**src/rtl/fifo_umbrales.sv**
```systemverilog
// fifo_umbrales: per-lane synchronous FIFO with programmable almost-empty /
// almost-full thresholds and a sticky overflow/underflow error flag.
// Status flags are decoded from the registered occupancy count and the live
// threshold inputs, so they reflect contents as of the previous clock edge.
module fifo_umbrales #(
  parameter int DATA_WIDTH   = 6,
  parameter int ADDR_WIDTH   = 3,
  parameter int UMBRALES_L_H = 8
) (
  input  logic                    clk,
  input  logic                    reset,
  input  logic                    wr_enable,
  input  logic [DATA_WIDTH-1:0]   data_in,
  input  logic                    rd_enable,
  input  logic [UMBRALES_L_H-1:0] umbral_L,
  input  logic [UMBRALES_L_H-1:0] umbral_H,
  output logic [DATA_WIDTH-1:0]   data_out,
  output logic                    valid_out,
  output logic                    empty,
  output logic                    full,
  output logic                    almost_empty,
  output logic                    almost_full,
  output logic                    error_out,
  output logic [ADDR_WIDTH:0]     count
);

  localparam int DEPTH = 2 ** ADDR_WIDTH;
  // Threshold compares are done at the wider of count and threshold widths.
  localparam int CW = (ADDR_WIDTH + 1 > UMBRALES_L_H) ? ADDR_WIDTH + 1 : UMBRALES_L_H;
  localparam logic [ADDR_WIDTH-1:0] PTR_ONE  = ADDR_WIDTH'(1);
  localparam logic [ADDR_WIDTH:0]   CNT_ONE  = (ADDR_WIDTH + 1)'(1);
  localparam logic [ADDR_WIDTH:0]   CNT_FULL = (ADDR_WIDTH + 1)'(DEPTH);

  logic [DATA_WIDTH-1:0] mem_q [DEPTH];

  logic [ADDR_WIDTH-1:0] wr_ptr_q, wr_ptr_d;
  logic [ADDR_WIDTH-1:0] rd_ptr_q, rd_ptr_d;
  logic [ADDR_WIDTH:0]   count_q, count_d;
  logic [DATA_WIDTH-1:0] data_out_q, data_out_d;
  logic                  valid_out_q, valid_out_d;
  logic                  error_q, error_d;

  logic                  push_ok;
  logic                  pop_ok;
  logic [CW-1:0]         count_ext;
  logic [CW-1:0]         umbral_l_ext;
  logic [CW-1:0]         umbral_h_ext;

  assign count_ext    = CW'(count_q);
  assign umbral_l_ext = CW'(umbral_L);
  assign umbral_h_ext = CW'(umbral_H);

  assign empty        = (count_q == '0);
  assign full         = (count_q == CNT_FULL);
  assign almost_empty = (count_ext <= umbral_l_ext);
  assign almost_full  = (count_ext >= umbral_h_ext);

  assign data_out  = data_out_q;
  assign valid_out = valid_out_q;
  assign error_out = error_q;
  assign count     = count_q;

  // Decide which requests execute and compute next pointer/count/output state.
  always_comb begin
    pop_ok  = rd_enable && !empty;
    // A full FIFO still accepts a push when a pop frees a slot this cycle.
    push_ok = wr_enable && (!full || pop_ok);

    wr_ptr_d    = push_ok ? wr_ptr_q + PTR_ONE : wr_ptr_q;
    rd_ptr_d    = pop_ok  ? rd_ptr_q + PTR_ONE : rd_ptr_q;
    data_out_d  = pop_ok  ? mem_q[rd_ptr_q] : data_out_q;
    valid_out_d = pop_ok;

    count_d = count_q;
    unique case ({push_ok, pop_ok})
      2'b10:   count_d = count_q + CNT_ONE;
      2'b01:   count_d = count_q - CNT_ONE;
      default: count_d = count_q;
    endcase

    // Dropped push means overflow; pop on empty means underflow. Sticky.
    error_d = error_q | (wr_enable && !push_ok) | (rd_enable && empty);
  end

  // Control and output registers; reset wins over any request this cycle.
  always_ff @(posedge clk) begin
    if (reset) begin
      wr_ptr_q    <= '0;
      rd_ptr_q    <= '0;
      count_q     <= '0;
      data_out_q  <= '0;
      valid_out_q <= 1'b0;
      error_q     <= 1'b0;
    end else begin
      wr_ptr_q    <= wr_ptr_d;
      rd_ptr_q    <= rd_ptr_d;
      count_q     <= count_d;
      data_out_q  <= data_out_d;
      valid_out_q <= valid_out_d;
      error_q     <= error_d;
    end
  end

  // Storage array; contents survive reset since count hides them.
  always_ff @(posedge clk) begin
    if (!reset && push_ok) begin
      mem_q[wr_ptr_q] <= data_in;
    end
  end

endmodule

```
**config.mk**
```make
export PLATFORM = asap7
export DESIGN_NAME = fifo_umbrales
export DESIGN_NICKNAME = d
export VERILOG_FILES = /design/src/rtl/fifo_umbrales.sv
export SDC_FILE = /design/constraint.sdc
export NUM_CORES = 1
export LEC_CHECK = 0
export BUFFER_PORTS_ARGS = -buffer_cell BUFx2_ASAP7_75t_R
export CAP_MARGIN = 15
export CORE_MARGIN = 1.2
export CORE_UTILIZATION = 48
export CORNER = TC
export DETAILED_ROUTE_END_ITERATION = 16
export PLACE_DENSITY = 0.76
export SETUP_SLACK_MARGIN = 20.0
export SYNTH_ARGS = -nofsm -noshare
export SYNTH_HDL_FRONTEND = slang
export SYNTH_SLANG_ARGS = --single-unit
export TNS_END_PERCENT = 50
```
**constraint.sdc**
```tcl
# times in ps, capacitances in fF
create_clock -name clk -period 612 [get_ports clk]
set_clock_uncertainty 20 [all_clocks]
set_input_delay 61.2 -clock clk [delete_from_list [all_inputs] [get_ports clk]]
set_output_delay 61.2 -clock clk [all_outputs]
set_load 1 [all_outputs]
```
**asap7_excerpts/config.mk**
```make
# Some lines of asap7/config.mk
# A value set with ?= is a default, which the design's own settings replace.
export DONT_USE_CELLS          = *x1p*_ASAP7* *xp*_ASAP7*
export DONT_USE_CELLS          += SDF* ICG*
export MIN_ROUTING_LAYER       ?= M2
export MIN_CLK_ROUTING_LAYER   ?= M4
export MAX_ROUTING_LAYER       ?= M7
```
**asap7_excerpts/tech.lef**
```lef
# Some lines of asap7/lef/asap7_tech_1x_201209.lef
LAYER M1
  TYPE ROUTING ;
  DIRECTION VERTICAL ;
  PITCH 0.036 ;
  WIDTH 0.018 ;
END M1
LAYER M2
  TYPE ROUTING ;
  DIRECTION HORIZONTAL ;
  WIDTH 0.018 ;
  PITCH 0.045 0.036 ;
END M2
LAYER M3
  TYPE ROUTING ;
  DIRECTION VERTICAL ;
  PITCH 0.036 ;
  WIDTH 0.018 ;
END M3
LAYER M4
  TYPE ROUTING ;
  DIRECTION HORIZONTAL ;
  PITCH 0.048 ;
  WIDTH 0.024 ;
END M4
LAYER M5
  TYPE ROUTING ;
  DIRECTION VERTICAL ;
  PITCH 0.048 ;
  WIDTH 0.024 ;
END M5
LAYER M6
  TYPE ROUTING ;
  DIRECTION HORIZONTAL ;
  PITCH 0.064 ;
  WIDTH 0.032 ;
END M6
LAYER M7
  TYPE ROUTING ;
  DIRECTION VERTICAL ;
  PITCH 0.064 ;
  WIDTH 0.032 ;
  TYPE ROUTING ;
  DIRECTION VERTICAL ;
END M7
# Some lines of asap7/lef/asap7sc7p5t_28_R_1x_220121a.lef
SITE asap7sc7p5t
  CLASS CORE ;
  SIZE 0.054 BY 0.270 ;
END asap7sc7p5t
```
**asap7_excerpts/setRC.tcl**
```tcl
# Some lines of asap7/setRC.tcl
# Resistance in kohm and capacitance in fF, per um of wire. Final timing uses extracted values instead.
set_layer_rc -layer M2 -resistance 4.62311E-02 -capacitance 1.84542E-01
set_layer_rc -layer M3 -resistance 3.63251E-02 -capacitance 1.53955E-01
set_layer_rc -layer M4 -resistance 2.03083E-02 -capacitance 1.89434E-01
set_layer_rc -layer M5 -resistance 1.93005E-02 -capacitance 1.71593E-01
set_layer_rc -layer M6 -resistance 1.18619E-02 -capacitance 1.76146E-01
set_layer_rc -layer M7 -resistance 1.25311E-02 -capacitance 1.47030E-01
set_wire_rc -signal -resistance 3.23151E-02 -capacitance 1.73323E-01
set_wire_rc -clock -resistance 5.13971E-02 -capacitance 1.44549E-01
```
**asap7_excerpts/cells.lib**
```liberty
/* Parts of the Liberty data used for synthesis and timing (excerpt, values as in the source).
   Cells: for some kinds of gate, the type with the most total area after synthesis (run 1). It also
   covers part of the worst setup path after layout (run 1). Delay tables are given for some arcs of
   that path, cut to the rows and columns near its slews and loads. Of an arc's conditions, only
   those that set its delay on the path are kept. The other tables are samples, cut to their first
   index points. Units and nominal conditions, the same in each file, are given once. Everything
   else is left out. */
/* asap7/lib/NLDM/asap7sc7p5t_AO_RVT_TT_nldm_211120.lib.gz */
library (asap7sc7p5t_AO_RVT_TT_nldm_211120) {
  delay_model : table_lookup;
  capacitive_load_unit (1,ff);
  leakage_power_unit : "1pW";
  time_unit : "1ps";
  voltage_unit : "1V";
  input_threshold_pct_fall : 50;
  input_threshold_pct_rise : 50;
  nom_temperature : 25;
  nom_voltage : 0.7;
  output_threshold_pct_fall : 50;
  output_threshold_pct_rise : 50;
  slew_lower_threshold_pct_fall : 10;
  slew_lower_threshold_pct_rise : 10;
  slew_upper_threshold_pct_fall : 90;
  slew_upper_threshold_pct_rise : 90;
  operating_conditions (PVT_0P7V_25C) {
    process : 1;
    temperature : 25;
    voltage : 0.7;
  }
  lu_table_template (delay_template_7x7_x1) {
    variable_1 : input_net_transition;
    variable_2 : total_output_net_capacitance;
  }
  cell (AO21x1_ASAP7_75t_R) {
    area : 0.08748;
    leakage_power () {
      value : 121.333;
    }
    pin (Y) {
      direction : output;
      function : "(A1 * A2) + (B)";
      max_capacitance : 46.08;
      timing () {
        related_pin : "B";
        timing_sense : positive_unate;
        timing_type : combinational;
        when : "(!A1 * A2)";
        cell_fall (delay_template_7x7_x1) {
          index_1 ("10, 20");
          index_2 ("1.44, 2.88");
          values ( \
            "25.1099, 30.3734", \
            "27.6486, 32.9208" \
          );
        }
      }
    }
    pin (A1) {
      direction : input;
      capacitance : 0.556025;
    }
    pin (A2) {
      direction : input;
      capacitance : 0.57002;
    }
    pin (B) {
      direction : input;
      capacitance : 0.570737;
    }
  }
}
/* asap7/lib/NLDM/asap7sc7p5t_INVBUF_RVT_TT_nldm_220122.lib.gz */
library (asap7sc7p5t_INVBUF_RVT_TT_nldm_211120) {
  lu_table_template (delay_template_7x7_x1) {
    variable_1 : input_net_transition;
    variable_2 : total_output_net_capacitance;
  }
  cell (BUFx2_ASAP7_75t_R) {
    area : 0.0729;
    pin (Y) {
      direction : output;
      function : "A";
      max_capacitance : 92.16;
      timing () {
        related_pin : "A";
        timing_sense : positive_unate;
        timing_type : combinational;
        cell_rise (delay_template_7x7_x1) {
          index_1 ("10, 20");
          index_2 ("1.44, 2.88");
          values ( \
            "18.9382, 22.2233", \
            "22.2077, 25.515" \
          );
        }
      }
    }
    pin (A) {
      direction : input;
      capacitance : 0.534279;
    }
  }
  cell (INVx1_ASAP7_75t_R) {
    area : 0.04374;
    leakage_power () {
      value : 51.1588;
    }
    pin (Y) {
      direction : output;
      function : "!A";
      max_capacitance : 46.08;
    }
    pin (A) {
      direction : input;
      capacitance : 0.619928;
    }
  }
}
/* asap7/lib/NLDM/asap7sc7p5t_OA_RVT_TT_nldm_211120.lib.gz */
library (asap7sc7p5t_OA_RVT_TT_nldm_211120) {
  lu_table_template (delay_template_7x7_x1) {
    variable_1 : input_net_transition;
    variable_2 : total_output_net_capacitance;
  }
  cell (OA211x2_ASAP7_75t_R) {
    area : 0.11664;
    leakage_power () {
      value : 158.446;
    }
    pin (Y) {
      direction : output;
      function : "(A1 * B * C) + (A2 * B * C)";
      max_capacitance : 92.16;
      timing () {
        related_pin : "C";
        timing_sense : positive_unate;
        timing_type : combinational;
        when : "(A1 * A2 * B)";
        cell_fall (delay_template_7x7_x1) {
          index_1 ("40, 80, 160, 320");
          index_2 ("1.44, 2.88");
          values ( \
            "49.774, 53.8421", \
            "64.0913, 68.2256", \
            "86.499, 91.0953", \
            "118.42, 123.889" \
          );
        }
      }
    }
    pin (A1) {
      direction : input;
      capacitance : 0.488092;
    }
    pin (A2) {
      direction : input;
      capacitance : 0.516908;
    }
    pin (B) {
      direction : input;
      capacitance : 0.393812;
    }
    pin (C) {
      direction : input;
      capacitance : 0.404454;
    }
  }
  cell (OA22x2_ASAP7_75t_R) {
    area : 0.1458;
    pin (Y) {
      direction : output;
      function : "(A1 * B1) + (A1 * B2) + (A2 * B1) + (A2 * B2)";
      max_capacitance : 92.16;
      timing () {
        related_pin : "B1";
        timing_sense : positive_unate;
        timing_type : combinational;
        when : "(A1 * !A2 * !B2)";
        cell_fall (delay_template_7x7_x1) {
          index_1 ("5, 10, 20, 40");
          index_2 ("1.44, 2.88");
          values ( \
            "26.0569, 29.742", \
            "27.3962, 31.08", \
            "29.9929, 33.6711", \
            "34.9776, 38.6724" \
          );
        }
      }
    }
    pin (A1) {
      direction : input;
      capacitance : 0.547235;
    }
    pin (A2) {
      direction : input;
      capacitance : 0.585863;
    }
    pin (B1) {
      direction : input;
      capacitance : 0.500152;
    }
    pin (B2) {
      direction : input;
      capacitance : 0.554659;
    }
  }
}
/* asap7/lib/NLDM/asap7sc7p5t_SEQ_RVT_TT_nldm_220123.lib */
library (asap7sc7p5t_SEQ_RVT_TT_nldm_220123) {
  lu_table_template (delay_template_7x7) {
    variable_1 : input_net_transition;
    variable_2 : total_output_net_capacitance;
  }
  power_lut_template (passive_power_template_7x1) {
    variable_1 : input_transition_time;
  }
  cell (DFFHQNx1_ASAP7_75t_R) {
    area : 0.2916;
    leakage_power () {
      value : 229.737;
    }
    pin (QN) {
      direction : output;
      function : "IQN";
      max_capacitance : 46.08;
      timing () {
        related_pin : "CLK";
        timing_sense : non_unate;
        timing_type : rising_edge;
        cell_fall (delay_template_7x7) {
          index_1 ("20, 40, 80");
          index_2 ("2.88, 5.76, 11.52");
          values ( \
            "63.9543, 76.3841, 97.0178", \
            "69.5821, 82.014, 102.663", \
            "77.3232, 89.7627, 110.403" \
          );
        }
      }
    }
    pin (CLK) {
      direction : input;
      capacitance : 0.474736;
      internal_power () {
        when : "(!D * !QN)";
        fall_power (passive_power_template_7x1) {
          index_1 ("5, 10, 20");
          values ( \
            "0.573837, 0.570405, 0.564506" \
          );
        }
      }
    }
    pin (D) {
      direction : input;
      capacitance : 0.558822;
    }
    ff (IQN,IQNN) {
      clocked_on : "CLK";
      next_state : "!D";
    }
  }
}
/* asap7/lib/NLDM/asap7sc7p5t_SIMPLE_RVT_TT_nldm_211120.lib.gz */
library (asap7sc7p5t_SIMPLE_RVT_TT_nldm_211120) {
  cell (AND3x1_ASAP7_75t_R) {
    area : 0.08748;
    leakage_power () {
      value : 100.76;
    }
    pin (Y) {
      direction : output;
      function : "(A * B * C)";
      max_capacitance : 46.08;
    }
    pin (A) {
      direction : input;
      capacitance : 0.589755;
    }
    pin (B) {
      direction : input;
      capacitance : 0.553015;
    }
    pin (C) {
      direction : input;
      capacitance : 0.55229;
    }
  }
}
```
After elaboration in Yosys (flattened, before gate mapping):

Memory sizes are Yosys's and may differ from the RTL's. A register that Yosys moved wholly into a read port is not among the register bits.
Cells that the tools add are included.

* bits in writable memories: 48
* memories kept: 1
* input port bits: 26
* word-level logic and storage cells: 32
* output and inout port bits: 16
* register bits: 12

* order comparisons: 2
* reductions and logical operators: 12
* bitwise logic cells: 2
* add/subtract/negate cells: 4
* eq/ne operators: 3
* multiplexer cells: 3

Memory list
* mem_q: depth 8, width 6, read ports 1, clocked after memory_dff 1, write ports 1, RTL line 34 `logic [DATA_WIDTH-1:0] mem_q [DEPTH];`

Operators by type and width (count)
* greater-or-equal comparator 4 x 8 -> 1 bit: 1
* <= comparator 4 x 8 -> 1 bit: 1
* case mux 4 bit (2 select lines): 1
* adder 3 x 1 -> 3 bit, second input constant: 2
* logical AND 1 bit: 5
* adder 4 x 1 -> 4 bit, second input constant: 1
* == test 4 bit, second input constant: 1
* logical NOT 1 bit: 4
* logical NOT 4 bit: 1
* subtractor 4 x 1 -> 4 bit, second input constant: 1
* == test 2 x 1 -> 1 bit, second input constant: 1
* == test 2 bit, second input constant: 1
* 2-to-1 mux 1 bit: 2
* OR 1 bit: 2
* nonzero test 2 bit: 1
* logical OR 1 bit: 1

Depth between registers and ports, before layout:

Gate-level depths: netlist (run 1).

* depth in word-level cells: 9
* depth in mapped cells: 9
* depth with buffers taken out: 7

Worst setup path after synthesis (run 1):

OpenSTA, ideal clock, no wires.

* path type: input to register
* start: input port wr_enable
* end: register count_q[2] (netlist: count[2])
* data required time: 586.2 ps
* slack: 279.1 ps
* setup time: 5.8 ps
* stages on the path: 9
* path buffers: 2
* arrival time: 307.1 ps
* cells stage by stage: BUFx2 INVx1 OA211x2 BUFx3 FAx1 INVx1 OR4x2 OA211x2 AO21x1

* longest elaborated chain between the ends: 3
* elaborated cells between the ends (all ways): 5
* those cells by class: 2 x eq/ne; 1 x mux; 2 x reduce/logical

Ends and longest elaborated chain
* from (decl): RTL line 12 `input logic wr_enable,`
* logical AND 1 bit (*): RTL line 67 `push_ok = wr_enable && (!full || pop_ok);`
* == test 2 x 1 -> 1 bit or == test 2 bit (tied branches): RTL line 75 `unique case ({push_ok, pop_ok})`
* case mux 4 bit (2 select lines) or nonzero test 2 bit (tied branches)
* to (signal assigned): RTL line 97 `count_q <= count_d;`
* to (decl): RTL line 38 `logic [ADDR_WIDTH:0] count_q, count_d;`

Mark *: on every way between the ends. The rest lies on a longest branch, timed or not.
A chain may end at the register's enable or synchronous reset.

Worst setup path after layout (run 1):

* start: register count_q[0] (netlist: count[0])
* end: output port almost_full

* longest elaborated chain between the ends: 1

Ends and longest elaborated chain
* greater-or-equal comparator 4 x 8 -> 1 bit: RTL line 56 `assign almost_full = (count_ext >= umbral_h_ext);`
* to (decl): RTL line 22 `output logic almost_full,`

No other way between the ends.

Use of the excerpt's cells after synthesis (run 1):

Instances and area
* DFFHQNx1: count 66, area of all instances 19.246 um^2
* AND3x1: count 56, area of all instances 4.899 um^2
* AO21x1: count 55, area of all instances 4.811 um^2
* OA211x2: count 31, area of all instances 3.616 um^2
* INVx1: count 69, area of all instances 3.018 um^2
* BUFx2: count 17, area of all instances 1.239 um^2
* OA22x2: count 2, area of all instances 0.292 um^2
* types not in the excerpt (27): count 114, area of all instances 11.751 um^2
* total: count 410, area of all instances 48.872 um^2

Slew, load and delay along the final worst setup path (run 1):

With extracted wires. A load is pins plus wire; the timer also models wire resistance, so a delay can differ from the table's value at that load.

* path type: register to output
* launch clock arrival: 65.1 ps

Arc by arc
* DFFHQNx1: timing arc CLK to QN, edge in and out rise to fall, wire delay to the input 0.0 ps, input transition 36.5 ps, load 10.33 fF, arc delay 96.9 ps
* OA211x2: timing arc C to Y, edge in and out fall to fall, wire delay to the input 0.9 ps, input transition 87.3 ps, load 0.70 fF, arc delay 64.0 ps
* AO21x1: timing arc B to Y, edge in and out fall to fall, wire delay to the input 0.1 ps, input transition 14.6 ps, load 1.54 fF, arc delay 26.5 ps
* OA22x2: timing arc B1 to Y, edge in and out fall to fall, wire delay to the input 0.2 ps, input transition 16.9 ps, load 1.03 fF, arc delay 28.1 ps
* AOI21x1: timing arc A2 to Y, edge in and out fall to rise, wire delay to the input 0.1 ps, input transition 11.9 ps, load 0.57 fF, arc delay 11.5 ps
* BUFx2: timing arc A to Y, edge in and out rise to rise, wire delay to the input 0.0 ps, input transition 13.8 ps, load 1.22 fF, arc delay 19.6 ps

* arrival time: 313.2 ps
* data required time: 530.8 ps
* slack: 217.6 ps

==> results of run 1 <==
-- per-layer routing --
metal	part of all wire, %	global-route usage, %	vias to the layer above
M7	0	0	-
M6	0.21	0	0
M5	4.4	3.17	2
M4	9.8	1.90	43
M3	47	14.3	215
M2	39	18.0	1841
M1	-	-	1428
-- cell type report --
| cell class | instances | area [um2] |
|---|---|---|
| fillers | 546 | 44.1 |
| well taps | 72 | 2.10 |
| multi-input cells | 246 | 24.0 |
| repair buffers | 41 | 2.99 |
| inverters | 70 | 3.08 |
| clock buffers | 15 | 2.04 |
| flip-flops and latches | 66 | 19.3 |
| clock inverters | 1 | 0.0729 |
-- path summary, 6_finish.rpt --
| kind | slack, ps | cells past startpoint | endpoint |
|---|---|---|---|
| max | 218 | 5 | almost_full |
| min | 17 | 3 | mem_q[6][1] |
| max reg2reg | 262 | 7 | count[2] |
| min reg2reg | 44 | 2 | mem_q[5][1] |
-- layout by cell type (no fill, tap or decap), drive strengths merged --
cell type and n:
OA211 31, NAND2 34, AO21 57, XNOR2 1, OA21 4, NAND3 1
AND2 6, AO31 1, OR4 6, OAI21 4, FA 1, AND3 56
BUF 56, NOR2 10, OA22 2, AND5 1, INV 71, AOI21 3
XOR2 1, AND4 3, OR2 3, MAJ 1, AO32 6, DFFHQN 66
OR3 14
-- kinds of logic (layout without fill, tap and decap cells) --
logic type / count (synthesis) / count (layout) / share of synthesized area [%]
fa+ha+maj: 2 / 2 / 0.716
flops: 66 / 66 / 39.4
xor+xnor: 2 / 2 / 0.656
compound gates: 108 / 108 / 22.7
buf+inv: 98 / 127 / 11.6
simple gates: 134 / 134 / 25.0
-- flip-flops by register name, indices dropped and copies added (netlist names) --
register	count
count	4
rd_ptr_q	3
wr_ptr_q	3
mem_q	48
valid_out	1
data_out	6
error_out	1
-- stage by stage --
step | instance area, um2 | utilization [%]
finish | 53.5 | 54.8
global placement | 51.4 | 52.6
global route | 53.5 | 54.8
floorplan | 48.9 | -
CTS | 53.5 | 54.8
detailed placement | 51.4 | 52.6
-- worst reg2reg max path: stages, from the launching register on --
cell and delay, ps:
DFFHQNx1 101, NAND3x2 30, OA211x2 49, FAx1 25, INVx1 19, OR4x2 50
OA211x2 38, AO21x1 22
-- power by group --
part,internal [uW],switching [uW]
clock,61.9,47.3
combinational,78.5,61.7
sequential,163,35.3
total,303,144
==> summary.txt, run 1 <==
Die
  – # rows: 36
  – Core ar.: 97.6 um2
  – Chip Width: ~12 um
  – I/O pins: 42
  – Initial core utilization: 50.1%
  – Die Height: 12.5 um
  – Die area: 156 um2

Route
  – M3 wire len: between 400 and 500 um
  – Vias: 3529
  – Total wire length: 933 um
  – DRT M2 WL: 362 um
  – Initial drt markers: 114
  – Vias/cell: 6.91
  – DRC: 0
  – Antenna Nets Post-Route: 0
  – Routed wire per std cell: 1.83 um
  – First-pass DRT Iterations: 6
  – M4 wire len: 91 um

Synth
  – Synth Register Bits: 66
  – Most common cell in the synthesized netlist: INVx1
  – Synth area leader: DFFHQNx1
  – Synth Instances: 410
  – Post-synth top cells: 69 x INVx1, 66 x DFFHQNx1, 56 x AND3x1
  – Post-synth top area share: 39.4%
  – Register area share after synthesis: 39.4%
  – Cell Area, Synth: 48.9 um2
  – Net Count, Synth: 437
  – Area contributors post-synth: DFFHQNx1 39%, AND3x1 10%, AO21x1 9.8%
  – Synth Warn #: 1
  – Ys flop type: DFFHQNx1
  – Ys async rst share: 0%
  – Synth unique cells: 34
  – Post-Syn Area per Cell: 0.119 um2

GRT
  – Vias in the first global route: 3307
  – Largest net degree at the start of global routing: 52
  – GRT overflow: 0
  – All-Layer GR Usage: 7.64%
  – First-pass GRT wire length: 1.52 mm

Placement
  – Detailed placer's ending HPWL: about 650 um
  – RePlAce Congestion: 0.571
  – Worst slack, placed: roughly 260 ps
  – # port buffers: 41
  – # placed instances: about 500

Timing
  – Setup Viol. Count Final: 0
  – Worst setup margin: 218 ps
  – Maximum clock frequency: 2540 MHz
  – Slew HR: 24.6%
  – Final Slew Violations: 0
  – Setup TNS: 0 ps
  – Fin crit share: about 64%
  – Hold WS: about 17 ps
  – Minimum clock period: slightly below 400 ps
  – RSZ-0062 raised after global routing: false
  – Endpoints failing hold: 0
  – Slew @ Worst Pin: 241 ps

Worst setup path
  – Setup crit end kind: output port
  – Startpoint Class: flop
  – Slowest-stage cell, CP: DFFHQNx1
  – FF-to-FF Start: count[0]
  – Buf/Inv on CP: 1
  – CP peak stage delay: 97 ps
  – Crit path cell chain: OA211x2 > AO21x1 > OA22x2 > AOI21x1 > BUFx2
  – CP top delay family: compound AO/OA/AOI/OAI gates
  – Crit Path Category: flop to output port
  – CP max FO: 11
  – Arr. time, crit path: approximately 310 ps
  – Req. time, crit path: 531 ps
  – Launch point of the worst path: count[0]

Final layout
  – Layout cell share with drive strength beyond 1: 26.9%
  – Total Nets Final: 461
  – Area growth, synth to finish: 9.49%
  – Finished Layout Cells: 511
  – Antenna cell count: 0

Clock network
  – CTS resizes: 0
  – CTS tree: done
  – Post-CTS setup buffers: 0
  – Clock root buffer: BUFx2
  – TritonCTS Buffers: 9
  – Max H-tree Level: 3
  – CTS Sinks: 66
  – Worst skew pair latency: ~65 ps
  – Clock tree buffer depth: 2
  – Clock-pin slew on the worst setup and hold paths: 37 ps
  – Hold-fix buffers at CTS: 0

Power and ir drop
  – PwrDens: about 8400 nW/um2
  – VDD IR-drop max: 3.09 mV
  – Overall Power: 447 uW
  – Static Leak: approximately 0.048 uW

Hold path
  – Hold Crit Start: data_in[1]
  – Min-delay worst type: primary input to flop

Run
  – Max-cap viol count: 0

Status
  – Outcome: finished, final reports clean
Note: power is estimated with default switching activity, not from simulation.
==> run 2: changes to the inputs <==
--- a/config.mk
+++ b/config.mk
@@ -11,7 +11,7 @@
 export CORE_UTILIZATION = 48
 export CORNER = TC
 export DETAILED_ROUTE_END_ITERATION = 16
-export PLACE_DENSITY = 0.76
+export PLACE_DENSITY = 0.79
 export SETUP_SLACK_MARGIN = 20.0
 export SYNTH_ARGS = -nofsm -noshare
 export SYNTH_HDL_FRONTEND = slang
==> constraint.sdc (replaced) <==
# times in ps, capacitances in fF
create_clock -name clk -period 330 [get_ports clk]
set_clock_uncertainty 20 [all_clocks]
set_input_delay 33 -clock clk [delete_from_list [all_inputs] [get_ports clk]]
set_output_delay 33 -clock clk [all_outputs]
set_load 1 [all_outputs]
==> run 2 against run 1 <==
Effect of this change: power up 90%; worst hold slack got worse by 12 ps; sequential share of layout area is 1.5 points lower; sequential cell count is the same; clock power rose by 65%; clock-buffer cell count down 1; largest cell class unchanged; critical path depth up 1; setup slack worse by 210 ps; largest power group is now combinational logic; combinational power increased by 140%.
==> summary.txt, run 2 (synthesis results as in run 1) <==
Timing
  – Minimum clock period: 321 ps
  – Maximum clock frequency: ~3100 MHz
  – Fin crit share: 97.1%
  – Setup TNS: 0 ps (unchanged)
  – Endpoints failing hold: 0 (unchanged)
  – Setup Viol. Count Final: 0 (unchanged)
  – Final Slew Violations: 0 (unchanged)
  – Slew HR: 66.7% (was 24.6%)
  – Hold WS: 4.70 ps (was 16.5 ps)
  – RSZ-0062 raised after global routing: true (was false)
  – Slew @ Worst Pin: 107 ps (was 241 ps)

Clock network
  – Clock-pin slew on the worst setup and hold paths: 36 ps (was 37 ps)
  – CTS tree: done (unchanged)
  – TritonCTS Buffers: 9 (unchanged)
  – Clock tree buffer depth: 2 (unchanged)
  – CTS Sinks: 66 (unchanged)
  – Clock root buffer: BUFx2 (unchanged)
  – Max H-tree Level: 3 (unchanged)
  – Worst skew pair latency: 65 ps (about the same)

Final layout
  – Layout cell share with drive strength beyond 1: 31.3% (was 26.9%)
  – Finished Layout Cells: 538 (was 511)
  – Largest register FFs: 48 (unchanged)
  – Final instance area: 55.9 um2 (was 53.5 um2)
  – Commonest non-fill, non-tap cells in the layout: 69 x INVx1, 65 x DFFHQNx1, 57 x BUFx2, 56 x AND3x1, 55 x AO21x1 (was 69 x INVx1, 65 x DFFHQNx1, 56 x AND3x1, 55 x AO21x1, 51 x BUFx2)
  – Area growth, synth to finish: 14.4% (was 9.49%)
  – Antenna cell count: 0 (unchanged)
  – Commonest non-fill, non-tap cell in the layout: INVx1 (unchanged)
  – Total Nets Final: 488 (was 461)
  – Most flop-heavy register: mem_q (unchanged)

Worst setup path
  – Arr. time, crit path: 268 ps (was 313 ps)
  – Req. time, crit path: 277 ps (was 531 ps)
  – FF-to-FF Start: count[0] (unchanged)
  – Crit Path Category: flop to output port (unchanged)
  – R2R depth: 8 (was 7)
  – Setup crit end kind: output port (unchanged)
  – Startpoint Class: flop (unchanged)
  – CP max FO: 3 (was 11)
  – Worst R2R End: count[2] (unchanged)
  – Reg2reg setup slack: 17 ps (was 262 ps)

Route
  – Vias: 3640 (was 3529)
  – Antenna Nets Post-Route: 0 (unchanged)
  – Total wire length: 968 um (was 933 um)
  – Vias/cell: 6.77 (was 6.91)
  – DRC: 0 (unchanged)
  – Routed wire per std cell: 1.80 um (was 1.83 um)
  – Initial drt markers: 151 (was 114)
  – First-pass DRT Iterations: 4 (was 6)

GRT
  – Vias in the first global route: 3393 (was 3307)
  – First-pass GRT wire length: 1.56 mm (was 1.52 mm)
  – GRT overflow: 0 (unchanged)
  – All-Layer GR Usage: 7.91% (was 7.64%)
  – Largest net degree at the start of global routing: 32 (was 52)

Placement
  – Post-DP Area: 52.8 um2 (was 51.4 um2)
  – RePlAce Congestion: 0.593 (was 0.571)
  – # placed instances: 508 (was 495)
  – # port buffers: 41 (unchanged)
  – Detailed placer's ending HPWL: 681 um (was 654 um)

Power and ir drop
  – Static Leak: 0.0517 uW (was 0.0478 uW)
  – VDD IR-drop max: 4.94 mV (was 3.09 mV)
  – Overall Power: 848 uW (was 447 uW)
  – PwrDens: 15200 nW/um2 (was 8360 nW/um2)

Run
  – Max-cap viol count: 0 (unchanged)

Hold path
  – Hold Crit Start: data_in[3] (was data_in[1])
  – Min-delay worst type: primary input to flop (unchanged)
  – Hold endpoint: mem_q[6][3] (was mem_q[6][1])
  – Hold path cells: 4 (was 3)

Die
  – Die area: 156 um2 (unchanged)
  – Chip Width: 12.5 um (unchanged)
  – Core ar.: 97.6 um2 (unchanged)
  – Die Height: 12.5 um (unchanged)
  – Initial core utilization: 50.1% (unchanged)
  – # rows: 36 (unchanged)
  – I/O pins: 42 (unchanged)

Status
  – Outcome: finished, final reports clean (unchanged)
-- run 2: repair_timing --
item                                    in CTS  in global routing
pin swaps                                    4                  5
endpoints found under the setup margin       3                  4
endpoints found under the hold margin       50                  0
gates resized for setup                      3                  3
setup buffers                                5                  0
hold buffers                                 9                  0
-- run 2: final cells by class --
cell class / count / area [um2]
Sequential cell: 66 / 19.3
Clock inverter: 2 / 0.146
Inverter: 70 / 3.08
Fill cell: 510 / 41.7
Multi-Input combinational cell: 246 / 24.0
Tap cell: 72 / 2.10
Clock buffer: 14 / 1.69
Timing Repair Buffer: 68 / 5.64
-- run 2: worst max-delay path: stages, from the launching register on --
cell and delay [ps]:
DFFHQNx1 63, BUFx6f 24, OR2x2 22, MAJx3 30
OA22x2 26, AO21x1 20, BUFx3 18
-- run 2: worst max-delay path by stage --
stage	to	slack, ps	cells past startpoint	startpoint
after floorplan	count[2]	11	9	count[0]
after global placement	count[2]	32	7	count[3]
after detailed placement	count[2]	26	7	count[3]
after CTS	almost_full	8	6	count[0]
after global routing	almost_empty	-0.3	6	count[0]
final	almost_empty	9	6	count[0]
-- run 2: through the flow --
| step | setup WS, ps | utilization, % |
|---|---|---|
| finish | 9.41 | 57.3 |
| global route | -0.334 | 57.3 |
| CTS | 7.82 | 57.2 |
| detailed placement | 26.2 | 54.1 |
| global placement | 31.9 | 54.1 |
| floorplan | 11.4 | - |
-- run 2: metal layers --
layer	GRT usage (%)	share of wire [%]	wire length [um]	vias to the layer above
M1	-	-	-	1481
M2	18.7	38	363	1888
M3	14.8	47	452	230
M4	2.19	11	111	41
M5	3.04	4.2	41	0
M6	0	0	0	0
M7	0	0	0	-
-- run 2: report_power, final --
| group | internal [uW] | leakage, uW | switching (uW) |
|---|---|---|---|
| clock network | 93.2 | 0.00230 | 87.0 |
| registers | 301 | 0.0148 | 30.7 |
| logic | 177 | 0.0346 | 158 |
==> run 3: changes to the inputs <==
--- a/config.mk
+++ b/config.mk
@@ -7,6 +7,7 @@
 export LEC_CHECK = 0
 export BUFFER_PORTS_ARGS = -buffer_cell BUFx2_ASAP7_75t_R
 export CAP_MARGIN = 15
+export CORE_ASPECT_RATIO = 0.5
 export CORE_MARGIN = 1.2
 export CORE_UTILIZATION = 48
 export CORNER = TC
==> run 3 against run 2 <==
Effect of this change: final cell count shrank 4.6%; power shrank 3.0%; global-route usage shrank 0.23 points; sequential cell count is the same; maximum frequency grew 0.30%; worst hold slack gained 2.7 ps; critical endpoint unchanged.
==> summary.txt, run 3 (synthesis results as in run 1) <==
Status
  – Outcome: finished, final reports clean (unchanged)

Final layout
  – Commonest non-fill, non-tap cells in the layout: 69 x INVx1, 65 x DFFHQNx1, 56 x AND3x1, 55 x AO21x1, 49 x BUFx2 (was 69 x INVx1, 65 x DFFHQNx1, 57 x BUFx2, 56 x AND3x1, 55 x AO21x1)
  – Area growth, synth to finish: 11.6% (was 14.4%)
  – Filler cells: 514 (was 510)
  – Largest register FFs: 48 (unchanged)
  – Total Nets Final: 485 (was 488)
  – Antenna cell count: 0 (unchanged)
  – Layout cell share with drive strength beyond 1: 30.7% (was 31.3%)
  – Commonest non-fill, non-tap cell in the layout: INVx1 (unchanged)
  – Most flop-heavy register: mem_q (unchanged)
  – Final instance area: 54.5 um2 (was 55.9 um2)
  – Finished Layout Cells: 513 (was 538)

Route
  – Routed wire per std cell: 1.91 um (was 1.80 um)
  – Vias/cell: 7.15 (was 6.77)
  – DRC: 0 (unchanged)
  – Vias: 3668 (was 3640)
  – Initial drt markers: 104 (was 151)
  – Total wire length: 979 um (was 968 um)
  – First-pass DRT Iterations: 4 (unchanged)
  – Antenna Nets Post-Route: 0 (unchanged)

Worst setup path
  – CP max FO: 4 (was 3)
  – Arr. time, crit path: 267 ps (was 268 ps)
  – FF-to-FF Start: count[0] (unchanged)
  – Worst R2R End: count[2] (unchanged)
  – Reg2reg setup slack: 19 ps (was 17 ps)
  – Startpoint Class: flop (unchanged)
  – Req. time, crit path: 277 ps (about the same)
  – Setup crit end kind: output port (unchanged)
  – Crit Path Category: flop to output port (unchanged)
  – R2R depth: 8 (unchanged)

Clock network
  – Worst skew pair latency: 61 ps (was 65 ps)
  – Clock tree buffer depth: 2 (unchanged)
  – Max H-tree Level: 3 (unchanged)
  – CTS Sinks: 66 (unchanged)
  – Clock-pin slew on the worst setup and hold paths: 20 ps (was 36 ps)
  – CTS tree: done (unchanged)
  – TritonCTS Buffers: 9 (unchanged)
  – Clock root buffer: BUFx4 (was BUFx2)

Placement
  – # port buffers: 41 (unchanged)
  – Post-DP Area: 51.8 um2 (was 52.8 um2)
  – # placed instances: 484 (was 508)
  – RePlAce Congestion: 0.528 (was 0.593)
  – Detailed placer's ending HPWL: 678 um (was 681 um)

GRT
  – GRT overflow: 0 (unchanged)
  – First-pass GRT wire length: 1.55 mm (was 1.56 mm)
  – Largest net degree at the start of global routing: 32 (unchanged)
  – All-Layer GR Usage: 7.68% (was 7.91%)
  – Vias in the first global route: 3244 (was 3393)

Timing
  – Maximum clock frequency: 3130 MHz (was 3120 MHz)
  – Endpoints failing hold: 0 (unchanged)
  – Final Slew Violations: 0 (unchanged)
  – RSZ-0062 raised after global routing: true (unchanged)
  – Slew @ Worst Pin: 124 ps (was 107 ps)
  – Slew HR: 61.1% (was 66.7%)
  – Minimum clock period: 320 ps (was 321 ps)
  – Setup TNS: 0 ps (unchanged)
  – Setup Viol. Count Final: 0 (unchanged)
  – Fin crit share: 96.9% (was 97.1%)

Hold path
  – Hold Crit Start: reset (was data_in[3])
  – Hold path cells: 4 (unchanged)
  – Hold endpoint: wr_ptr_q[1] (was mem_q[6][3])
  – Min-delay worst type: primary input to flop (unchanged)

Power and ir drop
  – VDD IR-drop max: 3.68 mV (was 4.94 mV)
  – Clock share of power: 19.9% (was 21.3%)
  – Internal power: 554 uW (was 572 uW)
  – Switching Fraction: 32.6% (was 32.5%)
  – PwrDens: 15100 nW/um2 (was 15200 nW/um2)
  – Static Leak: 0.0503 uW (was 0.0517 uW)
  – Psw: 268 uW (was 276 uW)
  – Combinational share of power: 40.0% (was 39.6%)
  – Sequential share of power: 40.1% (was 39.2%)

Die
  – Initial core utilization: 51.0% (was 50.1%)
  – I/O pins: 42 (unchanged)
  – Die Height: 9.54 um (was 12.5 um)
  – # rows: 25 (was 36)
  – Die area: 159 um2 (was 156 um2)
  – Core ar.: 95.9 um2 (was 97.6 um2)
  – Chip Width: 16.7 um (was 12.5 um)

Run
  – Max-cap viol count: 0 (unchanged)
[run 3: metrics by stage]
step	power (uW)	setup WS, ps	hold slack (ps)	utilization, %
final	822	10.4	7.39	56.9
after floorplan	616	11.4	31.5	-
after detailed placement	651	22.4	44.7	54.0
after global routing	851	0.791	4.66	56.9
after global placement	649	28.3	44.4	54.0
after CTS	820	11.0	3.75	56.7
[run 3: final cells by class]
type	count	area, um2	share of cell area (%)
multi-input cells	246	24.0	43.9
flip-flops and latches	66	19.3	35.3
repair buffers	65	5.13	9.41
inverters	70	3.08	5.64
clock buffers	15	1.57	2.89
well taps	50	1.46	2.67
clock inverters	1	0.0729	0.134
[run 3: per-layer routing]
metal  vias to the layer above  GRT usage, %  wire length [um]
M7                           -             0                 0
M6                           0             0                 0
M5                           0          2.10                23
M4                          21          4.15               121
M3                         195          13.5               433
M2                        1977          17.7               401
M1                        1475             -                 -
[run 3: how the worst max path moves through the flow]
stage	start	end	slack, ps	depth (start not counted)
final	count[0]	almost_empty	10	6
after floorplan	count[0]	count[2]	11	9
after detailed placement	count[1]	count[2]	22	7
after global placement	count[1]	count[2]	28	7
after CTS	count[0]	almost_empty	11	6
after global routing	count[0]	almost_full	0.8	6
[run 3: power groups by stage]
stage,Combinational (uW),Sequential [uW],Clock [uW]
after global routing,346,332,172
after detailed placement,308,343,0
after global placement,307,342,0
final,329,330,163
after floorplan,285,331,0
after CTS,325,330,165
[run 3: timing repair]
| action | 4_1_cts | 5_1_grt |
|---|---|---|
| gates resized for setup | 2 | 1 |
| setup buffers | 4 | 2 |
| endpoints found under the setup margin | 2 | 4 |
| hold endpoints to repair | 49 | 0 |
| pin swaps | 0 | 4 |
| hold buffers | 7 | 0 |
[run 3: critical path, stage by stage, from the launching register on]
cell and delay [ps]:
DFFHQNx1 60, BUFx6f 24, OR2x2 23, MAJx3 32, OA22x2 26, AO21x1 21
BUFx3 18
